### config.mk
export PLATFORM = asap7
export DESIGN_NAME = sram_seg_arbiter
export DESIGN_NICKNAME = d
export VERILOG_FILES = /design/src/rtl/sram_seg_arbiter.sv
export SDC_FILE = /design/constraint.sdc
export NUM_CORES = 1
export LEC_CHECK = 0
export ABC_AREA = 1
export BUFFER_PORTS_ARGS = -buffer_cell BUFx2_ASAP7_75t_R
export CORE_UTILIZATION = 54
export CORNER = TC
export CTS_CLUSTER_DIAMETER = 50
export DETAILED_ROUTE_END_ITERATION = 7
export PLACE_DENSITY = 0.84
export SYNTH_ARGS = -nofsm -noshare
export SYNTH_HDL_FRONTEND = slang
export SYNTH_SLANG_ARGS = --single-unit
### constraint.sdc
# times in ps, capacitances in fF
create_clock -name clk -period 369 [get_ports clk]
set_input_delay 55.35 -clock clk [delete_from_list [all_inputs] [get_ports clk]]
set_output_delay 55.35 -clock clk [all_outputs]
set_load 2 [all_outputs]
### src/rtl/sram_seg_arbiter.sv
// Arbitrates one segmented SRAM between the scan port (single segment) and the engine port (word as 8 segments).
// Latency: with a 1-cycle SRAM, scan ack 3 cycles and engine ack 17 cycles after the request is first seen idle.
// Backpressure: req held until ack; ties alternate round-robin, engine bursts are never preempted.
// Optional: define SRAM_ARB_TIMEOUT_EN to abort a WAIT after TIMEOUT_CYC cycles and set sticky arb_err.
module sram_seg_arbiter #(
    parameter int SEG_W       = 16,
    parameter int SEGS        = 8,
    parameter int ADDR_W      = 4,
    parameter int TIMEOUT_CYC = 64,
    localparam int SEL_W      = $clog2(SEGS),
    localparam int WORD_W     = SEG_W * SEGS
) (
    input  logic              clk,
    input  logic              rst_n,
    input  logic              scan_req,
    input  logic              scan_we,
    input  logic [ADDR_W-1:0] scan_addr,
    input  logic [SEL_W-1:0]  scan_seg,
    input  logic [SEG_W-1:0]  scan_wdata,
    output logic [SEG_W-1:0]  scan_rdata,
    output logic              scan_ack,
    input  logic              eng_req,
    input  logic              eng_we,
    input  logic [ADDR_W-1:0] eng_addr,
    input  logic [WORD_W-1:0] eng_wdata,
    output logic [WORD_W-1:0] eng_rdata,
    output logic              eng_ack,
    output logic              sram_ren,
    output logic              sram_wen,
    output logic [ADDR_W-1:0] sram_addr,
    output logic [SEL_W-1:0]  sram_seg_sel,
    output logic [SEG_W-1:0]  sram_wdata,
    input  logic [SEG_W-1:0]  sram_rdata,
    input  logic              sram_ready,
    output logic              busy,
    output logic              grant_eng,
    output logic              arb_err
);

    typedef enum logic [2:0] {
        IDLE, SCAN_ISSUE, SCAN_WAIT, ENG_ISSUE, ENG_WAIT, DONE
    } state_t;

    state_t              state_q, state_d;
    logic [SEL_W-1:0]    seg_cnt_q, seg_cnt_d;
    logic                last_eng_q, last_eng_d;   // 1 = engine received the most recent grant
    logic                owner_eng_q, owner_eng_d; // owner of the access in flight
    logic                req_we_q, req_we_d;
    logic [WORD_W-1:0]   eng_wdata_q, eng_wdata_d;
    logic                sram_ren_q, sram_ren_d;
    logic                sram_wen_q, sram_wen_d;
    logic [ADDR_W-1:0]   sram_addr_q, sram_addr_d;
    logic [SEL_W-1:0]    sram_seg_sel_q, sram_seg_sel_d;
    logic [SEG_W-1:0]    sram_wdata_q, sram_wdata_d;
    logic [SEG_W-1:0]    scan_rdata_q, scan_rdata_d;
    logic [WORD_W-1:0]   eng_rdata_q, eng_rdata_d;
    logic                scan_ack_q, scan_ack_d;
    logic                eng_ack_q, eng_ack_d;
    logic                busy_q, busy_d;
    logic                grant_eng_q, grant_eng_d;
    logic                pick_scan;
    logic [SEL_W-1:0]    next_seg;

`ifdef SRAM_ARB_TIMEOUT_EN
    localparam int WAIT_W = $clog2(TIMEOUT_CYC) + 1;
    logic [WAIT_W-1:0]   wait_cnt_q, wait_cnt_d;
    logic                arb_err_q, arb_err_d;
`endif

    // Next-state, strobe and capture logic; every output is registered from here
    always_comb begin
        state_d        = state_q;
        seg_cnt_d      = seg_cnt_q;
        last_eng_d     = last_eng_q;
        owner_eng_d    = owner_eng_q;
        req_we_d       = req_we_q;
        eng_wdata_d    = eng_wdata_q;
        sram_ren_d     = 1'b0;
        sram_wen_d     = 1'b0;
        sram_addr_d    = sram_addr_q;
        sram_seg_sel_d = sram_seg_sel_q;
        sram_wdata_d   = sram_wdata_q;
        scan_rdata_d   = scan_rdata_q;
        eng_rdata_d    = eng_rdata_q;
        scan_ack_d     = 1'b0;
        eng_ack_d      = 1'b0;
        // Scan wins unless the engine also asks and scan had the last grant
        pick_scan      = scan_req && (!eng_req || last_eng_q);
        next_seg       = seg_cnt_q + 1'b1;
`ifdef SRAM_ARB_TIMEOUT_EN
        wait_cnt_d     = wait_cnt_q;
        arb_err_d      = arb_err_q;
`endif
        case (state_q)
            IDLE: begin
                if (pick_scan) begin
                    state_d        = SCAN_ISSUE;
                    owner_eng_d    = 1'b0;
                    last_eng_d     = 1'b0;
                    req_we_d       = scan_we;
                    sram_ren_d     = !scan_we;
                    sram_wen_d     = scan_we;
                    sram_addr_d    = scan_addr;
                    sram_seg_sel_d = scan_seg;
                    sram_wdata_d   = scan_wdata;
                end else if (eng_req) begin
                    state_d        = ENG_ISSUE;
                    seg_cnt_d      = '0;
                    owner_eng_d    = 1'b1;
                    last_eng_d     = 1'b1;
                    req_we_d       = eng_we;
                    eng_wdata_d    = eng_wdata;
                    sram_ren_d     = !eng_we;
                    sram_wen_d     = eng_we;
                    sram_addr_d    = eng_addr;
                    sram_seg_sel_d = '0;
                    sram_wdata_d   = eng_wdata[SEG_W-1:0];
                end
            end
            SCAN_ISSUE: state_d = SCAN_WAIT;
            SCAN_WAIT: begin
                if (sram_ready) begin
                    if (!req_we_q) scan_rdata_d = sram_rdata;
                    scan_ack_d = 1'b1;
                    state_d    = DONE;
                end
            end
            ENG_ISSUE: state_d = ENG_WAIT;
            ENG_WAIT: begin
                if (sram_ready) begin
                    if (!req_we_q) eng_rdata_d[int'(seg_cnt_q)*SEG_W +: SEG_W] = sram_rdata;
                    if (seg_cnt_q == SEL_W'(SEGS-1)) begin
                        eng_ack_d = 1'b1;
                        state_d   = DONE;
                    end else begin
                        // Re-issue the next segment straight from the word latched at grant
                        seg_cnt_d      = next_seg;
                        state_d        = ENG_ISSUE;
                        sram_ren_d     = !req_we_q;
                        sram_wen_d     = req_we_q;
                        sram_seg_sel_d = next_seg;
                        sram_wdata_d   = eng_wdata_q[int'(next_seg)*SEG_W +: SEG_W];
                    end
                end
            end
            DONE: begin
                state_d   = IDLE;
                seg_cnt_d = '0;
            end
            default: state_d = IDLE;
        endcase
`ifdef SRAM_ARB_TIMEOUT_EN
        // Wait counter: cleared by each issue, aborts the access when the SRAM never answers
        if (state_q == SCAN_ISSUE || state_q == ENG_ISSUE) begin
            wait_cnt_d = '0;
        end else if ((state_q == SCAN_WAIT || state_q == ENG_WAIT) && !sram_ready) begin
            if (wait_cnt_q == WAIT_W'(TIMEOUT_CYC-1)) begin
                state_d    = DONE;
                arb_err_d  = 1'b1;
                scan_ack_d = !owner_eng_q;
                eng_ack_d  = owner_eng_q;
            end else begin
                wait_cnt_d = wait_cnt_q + 1'b1;
            end
        end
`endif
        busy_d      = (state_d != IDLE);
        grant_eng_d = (state_d == ENG_ISSUE) || (state_d == ENG_WAIT) ||
                      ((state_d == DONE) && owner_eng_d);
    end

    // State and output registers with synchronous active-low reset
    always_ff @(posedge clk) begin
        if (!rst_n) begin
            state_q        <= IDLE;
            seg_cnt_q      <= '0;
            last_eng_q     <= 1'b1;
            owner_eng_q    <= 1'b0;
            req_we_q       <= 1'b0;
            eng_wdata_q    <= '0;
            sram_ren_q     <= 1'b0;
            sram_wen_q     <= 1'b0;
            sram_addr_q    <= '0;
            sram_seg_sel_q <= '0;
            sram_wdata_q   <= '0;
            scan_rdata_q   <= '0;
            eng_rdata_q    <= '0;
            scan_ack_q     <= 1'b0;
            eng_ack_q      <= 1'b0;
            busy_q         <= 1'b0;
            grant_eng_q    <= 1'b0;
`ifdef SRAM_ARB_TIMEOUT_EN
            wait_cnt_q     <= '0;
            arb_err_q      <= 1'b0;
`endif
        end else begin
            state_q        <= state_d;
            seg_cnt_q      <= seg_cnt_d;
            last_eng_q     <= last_eng_d;
            owner_eng_q    <= owner_eng_d;
            req_we_q       <= req_we_d;
            eng_wdata_q    <= eng_wdata_d;
            sram_ren_q     <= sram_ren_d;
            sram_wen_q     <= sram_wen_d;
            sram_addr_q    <= sram_addr_d;
            sram_seg_sel_q <= sram_seg_sel_d;
            sram_wdata_q   <= sram_wdata_d;
            scan_rdata_q   <= scan_rdata_d;
            eng_rdata_q    <= eng_rdata_d;
            scan_ack_q     <= scan_ack_d;
            eng_ack_q      <= eng_ack_d;
            busy_q         <= busy_d;
            grant_eng_q    <= grant_eng_d;
`ifdef SRAM_ARB_TIMEOUT_EN
            wait_cnt_q     <= wait_cnt_d;
            arb_err_q      <= arb_err_d;
`endif
        end
    end

    assign sram_ren     = sram_ren_q;
    assign sram_wen     = sram_wen_q;
    assign sram_addr    = sram_addr_q;
    assign sram_seg_sel = sram_seg_sel_q;
    assign sram_wdata   = sram_wdata_q;
    assign scan_rdata   = scan_rdata_q;
    assign eng_rdata    = eng_rdata_q;
    assign scan_ack     = scan_ack_q;
    assign eng_ack      = eng_ack_q;
    assign busy         = busy_q;
    assign grant_eng    = grant_eng_q;
`ifdef SRAM_ARB_TIMEOUT_EN
    assign arb_err      = arb_err_q;
`else
    assign arb_err      = 1'b0;
`endif

endmodule

Yosys cells after proc, flatten, opt, wreduce, memory -nomap -nowiden
Index checks and enable logic that the tools add are counted.
{"block": "totals", "latchBits": 0, "output_inout_bits": 174, "regBits": 310, "mem_bits_ro": 0, "mem_count": 0, "mem_bits_rw": 0, "word_cells": 100, "in_bits": 178}
{"block": "op_classes", "n_mul": 0, "shift": 3, "eq_ne": 14, "n_reduce_logical": 22, "div_mod_pow": 0, "n_mux": 40, "bitwise_logic": 2, "order_cmp": 0, "n_addsub": 2}
{"operator": "bitwise mux 128 bit", "n": 1}
{"operator": "variable shift 16 x 33 -> 128 bit (first input constant)", "n": 1}
{"operator": "indexed part select 128 x 8 -> 16 bit", "n": 1}
{"operator": "indexed part select 16 x 33 -> 128 bit", "n": 1}
{"operator": "2-to-1 mux 16 bit", "n": 4}
{"operator": "negator 7 -> 33 bit", "n": 1}
{"operator": "case mux 16 bit (2 select lines)", "n": 1}
{"operator": "2-to-1 mux 3 bit", "n": 10}
{"operator": "2-to-1 mux 1 bit", "n": 17}
{"operator": "== test 3 bit (second input constant)", "n": 5}
{"operator": "case mux 3 bit (5 select lines)", "n": 1}
{"operator": "AND reduction 3 bit", "n": 4}
{"operator": "== test 3 x 2 -> 1 bit (second input constant)", "n": 3}
{"operator": "case mux 3 bit (3 select lines)", "n": 1}
{"operator": "2-to-1 mux 4 bit", "n": 2}
{"operator": "inequality test 2 bit (second input constant)", "n": 4}
{"operator": "case mux 3 bit (2 select lines)", "n": 1}
{"operator": "nonzero test 3 bit", "n": 2}
{"operator": "AND reduction 5 bit", "n": 1}
{"operator": "zero test 1 bit", "n": 4}
{"operator": "case mux 1 bit (2 select lines)", "n": 2}
{"operator": "AND reduction 2 bit", "n": 2}
{"operator": "AND reduction 4 bit", "n": 1}
{"operator": "nonzero test 2 bit", "n": 2}
{"operator": "7 further kinds", "n": 11}

Depth between registers and ports, before layout
Gate-level depths: netlist of run 1.
{"block": "depth", "ltp_word": 8, "ltp_mapped": 9, "mapped_depth_nobuf": 7}

Worst setup path before layout of run 1
No wires, ideal clock.
{"block": "synth_timing", "kind": "flip-flop to flip-flop", "start": "register state_q[2]", "end": "register eng_rdata_q[73], in the netlist eng_rdata[73]", "path_buffers": 4, "synth_period_minus_slack_ps": 265.1, "path_stages_with_launch": 10, "t_required_ps": 351.0, "slack_ps": 103.9, "setup_ps": 18.0, "arrival_ps": 247.1, "cell_sequence": "DFFHQNx1 > BUFx6f > INVx4 > NAND3x2 > NOR2x1 > BUFx3 > BUFx4f > BUFx4f > AOI21x1 > OA21x2"}
{"block": "synth_between", "elab_chain_len": 2}
{"element": "start, declared", "line_no": "44", "text": "state_t state_q, state_d;"}
{"element": "start signal, assigned", "line_no": "197", "text": "state_q <= state_d;"}
{"element": "== test 3 bit", "line_no": "94", "text": "case (state_q)"}
{"element": "AND reduction 3 bit (no source line)"}
{"element": "end signal, assigned", "line_no": "209", "text": "eng_rdata_q <= eng_rdata_d;"}
{"element": "end, declared", "line_no": "56", "text": "logic [WORD_W-1:0] eng_rdata_q, eng_rdata_d;"}
No other way between the ends.
A chain may end at the register's enable or synchronous reset.

Final worst setup path of run 1
{"block": "layout_timing", "start": "register state_q[0]", "end": "register eng_wdata_q[114]"}
{"block": "layout_between", "elab_chain_len": 2}
{"element": "zero test 3 bit", "line_no": "94"}
{"element": "AND reduction 3 bit (no source line)"}
{"element": "end signal, assigned", "line_no": "202", "text": "eng_wdata_q <= eng_wdata_d;"}
{"element": "end, declared", "line_no": "49", "text": "logic [WORD_W-1:0] eng_wdata_q, eng_wdata_d;"}
No other way between the ends.

==> impl_metrics.env, run 1 <==
export IMPL_synth_compound_gate_area_share_pct=27.6
export IMPL_design_core_area_um2=424
export IMPL_grt_use_total_pct=14.3
export IMPL_tightestPinTransition_ps=274
export IMPL_clock_sinks=310
export IMPL_synthesis_area_per_instance_um2=0.129
export IMPL_r2r_setup_slack_ps=25
export IMPL_depth_of_the_worst_register_to_register_path=5
export IMPL_dpl_cell_count=2188
export IMPL_dieArea_um2=518
export IMPL_synth_top_cell_by_area="DFFHQNx1"
export IMPL_cp_data_required_time_ps=454
export IMPL_timing_final_setup_violations=0
export IMPL_maxClockFrequency_mhz=2900
export IMPL_detail_route_first_pass_iterations=4
export IMPL_die_width_um=22.8
export IMPL_buffer_ports_inserted=350
export IMPL_num_antenna_cells=0
export IMPL_dr_first_iter_drc_count=489
export IMPL_worst_setup_path_startpoint="state_q[0]"
export IMPL_commonest_cells_after_routing_fill_and_taps_aside="BUFx2, DFFHQNx1, AOI21x1"
export IMPL_antenna_left=0
export IMPL_vdd_drop_max_mv=4.22
export IMPL_critical_path_slowest_cell="DFFHQNx1"
export IMPL_yosys_area_top_type_share_pct=38.8
export IMPL_synth_xor_area_share_pct=0.138
export IMPL_timing_critical_path_arrival_ps=429
export IMPL_drt_total_wl_mm=6.23
export IMPL_viasPerCell=7.39
export IMPL_netlist_top_cells_area="DFFHQNx1, AOI21x1, OA21x2, NOR3x1, NOR2x1"
export IMPL_drcViolationCount=0
export IMPL_p_leak_nw=262
export IMPL_grt_remaining_overflow=0
export IMPL_endpoint="eng_wdata_q[114]"
export IMPL_timing_rr_start="state_q[0]"
export IMPL_hold_viol_final=0
export IMPL_yosysWarnings=1
export IMPL_netlist_area_um2=233
export IMPL_via_total_after_detailed_routing=18800
export IMPL_cp_max_stage_delay_ps=63
export IMPL_worst_path_buf_inv=1
export IMPL_cts_max_level=2
export IMPL_tritoncts_clock_tree="done"
export IMPL_syn_inst=1806
export IMPL_postSynthRegisterBits=310
export IMPL_gp_congestion=0.564
export IMPL_setup_tns_ps=0
export IMPL_tritoncts_num_buffers=37
export IMPL_r2r_end="eng_wdata_q[114]"
export IMPL_start_util_pct=54.8
export IMPL_rsz0062_at_grt="false"
export IMPL_grt_pass1_wl_mm=9.43
export IMPL_worstPathCellList="NAND2x2 -> NOR2x2 -> NAND3x2 -> BUFx24 -> OA21x2"
export IMPL_clock_latency_ps=101
export IMPL_nets=2540
export IMPL_min_delay_worst_type="primary input to register"
export IMPL_grt_start_max_net_pins=146
export IMPL_layout_commonest_cell="BUFx2"
export IMPL_status="complete, no violations"
export IMPL_area_delta_synth_final_pct=22.8
export IMPL_worst_setup_path_type="register to register"
export IMPL_critPathMaxFanout=124
export IMPL_timing_clock_skew_ps=9.67
export IMPL_finish_cell_count_without_fillers=2539
export IMPL_setup_worst_path_start_class="register"
export IMPL_cts_root_buffer="BUFx4"
export IMPL_timing_slew_headroom_pct=14.4
export IMPL_drive_gt1_share_pct=40.7
export IMPL_ys_seq_area_share_pct=38.8
export IMPL_path_depth=5
export IMPL_critPathTopFamily="simple AND/OR/NAND/NOR gates"
export IMPL_synth_adder_area_share_pct=0
export IMPL_power_density_mw_per_mm2=10200
export IMPL_synth_simple_gate_area_share_pct=23.7
export IMPL_final_period_minus_worst_setup_slack_ps=344
export IMPL_first_global_vias=17400
export IMPL_critPathCaptureType="register"
export IMPL_period_share_pct=93.4
export IMPL_combinational_family_with_the_most_area_after_synthesis="compound AO/OA/AOI/OAI gates"
export IMPL_cts_repair_resized=0
export IMPL_chip_height_um=22.8
export IMPL_max_cap_violations=0
export IMPL_report_final_slew_viol_count=0
export IMPL_clk_path_buf_depth=3
export IMPL_syn_nets=1984
export IMPL_synth_cell_types=32
export IMPL_row_count=76
export IMPL_post_dp_hpwl_mm=4.15
export IMPL_avgRoutedWirePerCell_um=2.45
export IMPL_clk_pin_slew_worst_paths_ps=17
export IMPL_pin_count=352
-- final cells by class --
class	count	area, um^2
flip-flops and latches	310	90.5
well taps	152	4.43
fillers	1841	139
repair buffers	678	51.9
clock buffers	63	9.56
inverters	215	9.65
multi-input cells	1119	120
clock inverters	1	0.117
tie cells	1	0.0437
-- cell families (layout without fill, tap and decap cells) --
kind of cell / count (synthesis) / count (layout)
flip-flops: 310 / 310
AND/OR/NAND/NOR: 524 / 524
AO/OA/AOI/OAI: 593 / 593
buffers and inverters: 376 / 957
other: 1 / 1
XOR/XNOR: 2 / 2
-- sequential cells by signal, summed over array words and instances, names as in the netlist --
| signal | count |
|---|---|
| eng_ack | 1 |
| eng_wdata_q | 128 |
| seg_cnt_q | 3 |
| eng_rdata | 128 |
| sram_seg_sel | 3 |
| busy | 1 |
| sram_addr | 4 |
| req_we_q | 1 |
| scan_ack | 1 |
| grant_eng | 1 |
| last_eng_q | 1 |
| state_q | 3 |
| scan_rdata | 16 |
| sram_wdata | 16 |
| sram_wen | 1 |
| owner_eng_q | 1 |
| sram_ren | 1 |
-- layer usage --
layer / wire length (um) / vias to the layer above / share of wire [%] / GRT usage [%]
M1: - / 7152 / - / -
M2: 2030 / 9901 / 33 / 31.5
M3: 3120 / 1448 / 50 / 30.3
M4: 803 / 269 / 13 / 3.99
M5: 268 / 2 / 4.3 / 3.81
M6: 0 / 2 / 0 / 0
M7: 0 / - / 0 / 0
-- synth_stat cells (all sizes together) --
cell type / count
AND3: 116
AOI211: 3
NAND3: 6
OR4: 80
XOR2: 2
AND2: 24
OAI22: 2
AND4: 1
AOI21: 243
BUF: 161
OR2: 1
OAI21: 76
NOR2: 173
NAND2: 26
NOR3: 96
OR3: 1
OA21: 182
TIELO: 1
DFFHQN: 310
AO21: 87
INV: 215
-- how the worst min path moves through the flow --
stage | from | to | slack (ps) | cells after the start
floorplan | eng_wdata_q[11] | eng_wdata_q[11] | 55 | 1
global placement | eng_wdata_q[4] | eng_wdata_q[4] | 57 | 1
detailed placement | eng_wdata_q[4] | eng_wdata_q[4] | 57 | 1
CTS | sram_ready | eng_ack | 0.2 | 3
global route | scan_wdata[13] | sram_wdata[13] | 0.2 | 5
finish | scan_wdata[13] | sram_wdata[13] | 6 | 5
-- worst reg2reg max path: cells and delay by family (launching register included) --
family / cells / stage delay, ps
compound gates: 1 / 141
simple gates: 3 / 89
buf+inv: 1 / 38
flops: 1 / 63
-- what timing repair did --
item | 4_1_cts | 5_1_grt
setup buffers | 0 | 0
hold buffers | 283 | 4
endpoints found under the setup margin | 0 | 0
hold endpoints to repair | 154 | 3
-- through the flow --
| step | setup slack, ps | util (%) | area, um^2 | power (mW) | hold slack (ps) |
|---|---|---|---|---|---|
| floorplan | 104 | - | 233 | 1.89 | 55.1 |
| global placement | 60.6 | 60.1 | 255 | 2.02 | 56.6 |
| detailed placement | 57.3 | 60.1 | 255 | 2.03 | 56.9 |
| CTS | 55.2 | 67.3 | 285 | 2.89 | 0.247 |
| global route | 42.5 | 67.3 | 286 | 2.98 | 0.210 |
| finish | 24.5 | 67.3 | 286 | 2.91 | 6.01 |
-- report_power, final --
group	total [mW]	switching, mW	leakage (nW)	internal [mW]
sequential	1.29	0.0874	68.9	1.20
combinational	0.775	0.448	180	0.327
clock	0.845	0.362	12.9	0.483
total	2.91	0.897	262	2.01
No activity file was read; power rests on OpenSTA's default activity.
==> run 2, diff against run 1 <==
GPL_TIMING_DRIVEN = 0   (was default)
==> impl_metrics.env, run 2 (same netlist as run 1, synthesis figures left out) <==
export IMPL_die_width_um=22.8
export IMPL_status="complete, no violations"
export IMPL_dr_first_iter_drc_count=391
export IMPL_finalCoreUtilization_pct=69.5
export IMPL_timing_slew_headroom_pct=66.1
export IMPL_tritoncts_num_buffers=39
export IMPL_layout_cell_area_non_filler_um2=295
export IMPL_cp_data_required_time_ps=456
export IMPL_grt_use_total_pct=15.6
export IMPL_final_period_minus_worst_setup_slack_ps=304
export IMPL_setup_worst_path_start_class="register"
export IMPL_worst_setup_path_startpoint="req_we_q"
export IMPL_vdd_drop_max_mv=4.41
export IMPL_post_layout_total_power_mw=3.06
export IMPL_hold_viol_final=0
export IMPL_depth_of_the_worst_register_to_register_path=7
export IMPL_timing_final_setup_violations=0
export IMPL_cp_max_stage_delay_ps=67
export IMPL_gp_congestion=0.599
export IMPL_r2r_end="eng_rdata[79]"
export IMPL_min_delay_worst_type="primary input to register"
export IMPL_cts_max_level=2
export IMPL_timing_hold_worst_start="scan_wdata[2]"
export IMPL_row_count=76
export IMPL_max_cap_violations=0
export IMPL_critical_path_slowest_cell="DFFHQNx1"
export IMPL_clock_sinks=310
export IMPL_drcViolationCount=0
export IMPL_avgRoutedWirePerCell_um=2.57
export IMPL_grt_start_max_net_pins=13
export IMPL_m3_usage_pct=34.5
export IMPL_antenna_left=0
export IMPL_period_share_pct=82.3
export IMPL_post_dp_hpwl_mm=4.90
export IMPL_critPathCaptureType="register"
export IMPL_worstPathCellList="NAND2x1 -> NOR2x1 -> BUFx3 -> BUFx4f -> BUFx4f -> AOI21x1 -> OA21x2"
export IMPL_area_delta_synth_final_pct=26.7
export IMPL_report_final_slew_viol_count=0
export IMPL_nets=2656
export IMPL_detail_route_first_pass_iterations=4
export IMPL_critPathMaxFanout=10
export IMPL_num_antenna_cells=0
export IMPL_commonest_cells_after_routing_fill_and_taps_aside="BUFx2, DFFHQNx1, AOI21x1"
export IMPL_grt_remaining_overflow=0
export IMPL_tritoncts_clock_tree="done"
export IMPL_first_global_vias=18300
export IMPL_timing_clock_skew_ps=9.37
export IMPL_gr_usage_m2_pct=31.9
export IMPL_p_leak_nw=274
export IMPL_dpl_cell_area_um2=263
export IMPL_layout_commonest_cell="BUFx2"
export IMPL_rsz0062_at_grt="false"
export IMPL_viasPerCell=7.41
export IMPL_grt_pass1_wl_mm=10.1
export IMPL_clock_latency_ps=103
export IMPL_design_core_area_um2=424
export IMPL_r2r_setup_slack_ps=65
export IMPL_pin_count=352
export IMPL_cts_root_buffer="BUFx4"
export IMPL_num_fill_cells=1913
export IMPL_worst_setup_path_type="register to register"
export IMPL_endpoint="eng_rdata[79]"
export IMPL_clk_pin_slew_worst_paths_ps=16
export IMPL_timing_rr_start="req_we_q"
export IMPL_maxClockFrequency_mhz=3290
export IMPL_tightestPinTransition_ps=109
export IMPL_globalRoutem4Util_pct=5.00
export IMPL_power_density_mw_per_mm2=10400
export IMPL_dieArea_um2=518
export IMPL_crit_top_cell="BUFx4f"
export IMPL_start_util_pct=54.8
export IMPL_buffer_ports_inserted=348
export IMPL_via_total_after_detailed_routing=19700
export IMPL_clk_path_buf_depth=3
export IMPL_gr_max_usage_layer="M3"
export IMPL_setup_tns_ps=0
export IMPL_timing_critical_path_arrival_ps=391
export IMPL_drt_total_wl_mm=6.83
export IMPL_drive_gt1_share_pct=43.5
export IMPL_chip_height_um=22.8
[run 2: changes by cell type in the layout (fill, tap and decap cells not counted), sizes merged]
cell,previous run,this run
BUF,741,858
INV,216,220
CKINVDC,0,1
[run 2: area by class of cell]
cell class / count / area, um^2 / area share [%]
plain buffers: 161 / 13.1 / 4.43
clock buffers: 66 / 10.9 / 3.70
clock inverters: 6 / 0.714 / 0.242
inverters: 215 / 9.61 / 3.26
multi-input cells: 1119 / 120 / 40.6
flip-flops and latches: 310 / 90.4 / 30.7
well taps: 152 / 4.43 / 1.50
tie cells: 1 / 0.0437 / 0.0148
repair buffers: 631 / 46.0 / 15.6
[run 2: worst min path at each step]
stage	to	slack (ps)	depth (start not counted)
final	sram_wdata[2]	6	5
after floorplan	eng_wdata_q[11]	55	1
after CTS	sram_wdata[9]	0.5	5
after global placement	eng_wdata_q[11]	58	1
after detailed placement	eng_wdata_q[11]	57	1
after global routing	sram_wdata[13]	0.2	5
[run 2: critical path: cells and delay by family (launching register included)]
family,cells,cell delay [ps]
simple gates,2,82
flops,1,67
buf+inv,3,98
compound gates,2,39
[run 2: through the flow]
stage / hold slack [ps] / setup slack, ps / std cells
after floorplan: 55.1 / 104 / 1806
after global placement: 57.6 / 60.3 / 2306
after detailed placement: 56.8 / 57.6 / 2306
after CTS: 0.485 / 66.7 / 2656
after global routing: 0.250 / 55.1 / 2661
final: 6.18 / 65.2 / 2661
[run 2: where the power goes]
part           leakage (nW)  internal (mW)  total [mW]  switching [mW]
sequential             68.7           1.20        1.29          0.0884
clock                  15.5          0.573       0.964           0.391
combinational           189          0.341       0.809           0.468
[run 2: repair_timing]
item	in CTS	in global routing
setup buffers	0	0
endpoints found under the hold margin	149	5
hold buffers	278	5
gates resized for setup	0	0
[run 2: per-layer routing]
metal | wire length (um) | vias to the layer above | share of wire [%]
M1 | - | 7390 | -
M2 | 2030 | 10300 | 30
M3 | 3510 | 1675 | 51
M4 | 986 | 314 | 14
M5 | 287 | 10 | 4.2
M6 | 8 | 4 | 0.12
M7 | 9 | - | 0.13
==> run 3, diff against run 2 <==
ABC_AREA = 0   (was 1)
PLACE_DENSITY = 0.85   (was 0.84)
clock period = 300 ps   (was 369 ps; I/O delays follow)
==> impl_metrics.env, run 3 <==
export IMPL_ys_seq_area_share_pct=44.1
export IMPL_synthTopCellsByCount="OA211x2, DFFHQNx1, NAND2x1, INVx1, AO21x1"
export IMPL_yosys_area_top_type_share_pct=44.1
export IMPL_p_int_mw=2.30
export IMPL_dpl_cell_area_um2=235
export IMPL_area_delta_synth_final_pct=29.0
export IMPL_gp_congestion=0.613
export IMPL_drcViolationCount=0
export IMPL_cp_data_required_time_ps=392
export IMPL_swShare_pct=26.3
export IMPL_yosysWarnings=1
export IMPL_avgRoutedWirePerCell_um=2.45
export IMPL_start_util_pct=55.0
export IMPL_report_final_slew_viol_count=0
export IMPL_synth_top_cell_by_area="DFFHQNx1"
export IMPL_grt_pass1_wl_mm=8.91
export IMPL_drt_total_wl_mm=5.94
export IMPL_num_fill_cells=1704
export IMPL_timing_rr_start="state_q[0]"
export IMPL_clock_power_share_pct=30.8
export IMPL_hold_viol_final=0
export IMPL_grt_remaining_overflow=0
export IMPL_post_dp_hpwl_mm=4.23
export IMPL_clk_pin_slew_worst_paths_ps=16
export IMPL_async_reset_ff_share_pct=0
export IMPL_die_width_um=21.5
export IMPL_layout_commonest_cell="BUFx2"
export IMPL_postSynthRegisterBits=310
export IMPL_clock_latency_ps=101
export IMPL_row_count=71
export IMPL_clock_sinks=310
export IMPL_final_period_minus_worst_setup_slack_ps=296
export IMPL_pre_cts_ws_ps=-1.36
export IMPL_p_sw_mw=0.823
export IMPL_syn_inst=1581
export IMPL_synth_cell_types=36
export IMPL_status="complete, no violations"
export IMPL_r2r_setup_slack_ps=4
export IMPL_first_global_vias=16800
export IMPL_nets=2433
export IMPL_commonest_cells_after_routing_fill_and_taps_aside="BUFx2, OA211x2, DFFHQNx1"
export IMPL_cts_max_level=2
export IMPL_period_share_pct=98.5
export IMPL_dr_first_iter_drc_count=491
export IMPL_design_core_area_um2=373
export IMPL_yosysMostFrequentCell="OA211x2"
export IMPL_cts_root_buffer="BUFx4"
export IMPL_synthesis_area_per_instance_um2=0.130
export IMPL_pin_count=352
export IMPL_min_delay_worst_type="primary input to register"
export IMPL_timing_slew_headroom_pct=78.6
export IMPL_timing_clock_skew_ps=8.86
export IMPL_maxClockFrequency_mhz=3380
export IMPL_drive_gt1_share_pct=57.8
export IMPL_netlist_area_um2=205
export IMPL_via_total_after_detailed_routing=18000
export IMPL_vdd_drop_max_mv=4.05
export IMPL_chip_height_um=21.5
export IMPL_p_leak_nw=268
export IMPL_power_density_mw_per_mm2=11800
export IMPL_netlist_top_cells_area="DFFHQNx1, OA211x2, NAND2x1, INVx1, AO21x1"
export IMPL_clk_path_buf_depth=3
export IMPL_setup_tns_ps=0
export IMPL_finalCoreUtilization_pct=70.9
export IMPL_worst_setup_path_startpoint="state_q[0]"
export IMPL_depth_of_the_worst_register_to_register_path=7
export IMPL_tightestPinTransition_ps=68.4
export IMPL_layout_setup_ws_ps=4.48
export IMPL_viasPerCell=7.43
export IMPL_buffer_ports_inserted=348
export IMPL_dieArea_um2=462
export IMPL_critPathMaxFanout=10
export IMPL_timing_final_setup_violations=0
export IMPL_worst_setup_path_type="register to register"
export IMPL_antenna_left=0
export IMPL_p_seq_share_pct=46.6
export IMPL_num_antenna_cells=0
export IMPL_dominantRegCellSynth="DFFHQNx1"
export IMPL_detail_route_first_pass_iterations=4
export IMPL_grt_start_max_net_pins=12
export IMPL_layout_cell_area_non_filler_um2=264
export IMPL_timing_critical_path_arrival_ps=387
export IMPL_grt_use_total_pct=15.2
export IMPL_critPathCaptureType="register"
export IMPL_rsz0062_at_grt="false"
export IMPL_r2r_end="eng_wdata_q[57]"
export IMPL_setup_worst_path_start_class="register"
export IMPL_tritoncts_num_buffers=37
export IMPL_tritoncts_clock_tree="done"
export IMPL_combinational_cell_fraction_of_total_power_pct=22.6
export IMPL_endpoint="eng_wdata_q[57]"
export IMPL_syn_nets=1759
export IMPL_max_cap_violations=0
run 3: cell types whose count changed after synthesis, moves of 31 or more:
cell,before,now
NOR2x1,170,4
AOI21x1,243,3
NAND2x1,22,265
NOR3x1,96,0
OA21x2,182,40
OA211x2,0,347
BUFx3,52,21
AND3x1,116,5
OAI21x1,76,18
OR4x1,80,5
OR2x2,1,68
run 3: cell type report:
| type | count | area (um^2) | share of cell area (%) |
|---|---|---|---|
| Buffer | 133 | 12.5 | 4.74 |
| Clock buffer | 59 | 8.46 | 3.20 |
| Clock inverter | 3 | 0.262 | 0.0993 |
| Inverter | 232 | 10.2 | 3.86 |
| Multi-Input combinational cell | 905 | 91.9 | 34.8 |
| Sequential cell | 310 | 90.5 | 34.2 |
| Tap cell | 142 | 4.14 | 1.57 |
| Tie cell | 1 | 0.0437 | 0.0165 |
| Timing Repair Buffer | 635 | 46.3 | 17.5 |
run 3: cells by family (layout without fill, tap and decap cells):
group	Yosys count	in the layout	share of synthesized area (%)
simple gates	403	403	17.7
xor+xnor	1	1	0.0782
compound gates	501	501	27.1
buf+inv	365	1062	11.1
flops	310	310	44.1
other cells	1	1	0.0213
run 3: through the flow:
stage          hold slack [ps]  power, mW  cells
2_1_floorplan             64.4       1.96   1581
3_3_place_gp              71.7       2.11   2071
3_5_place_dp              71.5       2.11   2071
4_1_cts                  0.929       3.09   2413
5_1_grt                   1.01       3.19   2420
6_report                  6.91       3.12   2420
run 3: critical path, cell delays in order (launching register included):
cell      delay (ps)
DFFHQNx2          76
AND3x4            40
NAND2x1           16
OR2x2             23
BUFx6f            20
BUFx2             45
NAND2x1           17
OA211x2           39
run 3: metal layers:
metal  part of all wire [%]  vias to the layer above  track usage [%]  routed length (um)
M1                        -                     6666                -                   -
M3                       48                     1640             31.6                2860
M2                       31                     9354             32.3                1830
M7                        0                        -                0                   0
M6                        0                        0                0                   0
M5                      6.1                        0             5.67                 360
M4                       15                      309             4.66                 879
run 3: power groups by stage:
stage	sequential, mW	combinational, mW	clock (mW)
after detailed placement	1.49	0.620	0
after global placement	1.49	0.614	0
after CTS	1.45	0.683	0.955
after floorplan	1.49	0.475	0
after global routing	1.46	0.730	0.998
final	1.46	0.706	0.963
run 3: repair_timing:
action | CTS | global route
setup endpoints to repair | 14 | 177
setup buffers | 0 | 4
hold endpoints to repair | 281 | 3
gates resized for setup | 2 | 7
hold buffers | 280 | 3
run 3: how the worst min path moves through the flow:
stage	from	to	depth (start not counted)
2_1_floorplan	sram_rdata[4]	eng_rdata[100]	1
3_3_place_gp	owner_eng_q	owner_eng_q	2
3_5_place_dp	owner_eng_q	owner_eng_q	2
4_1_cts	sram_ready	seg_cnt_q[0]	4
5_1_grt	eng_wdata[90]	eng_wdata_q[90]	4
6_report	scan_seg[0]	sram_seg_sel[0]	5
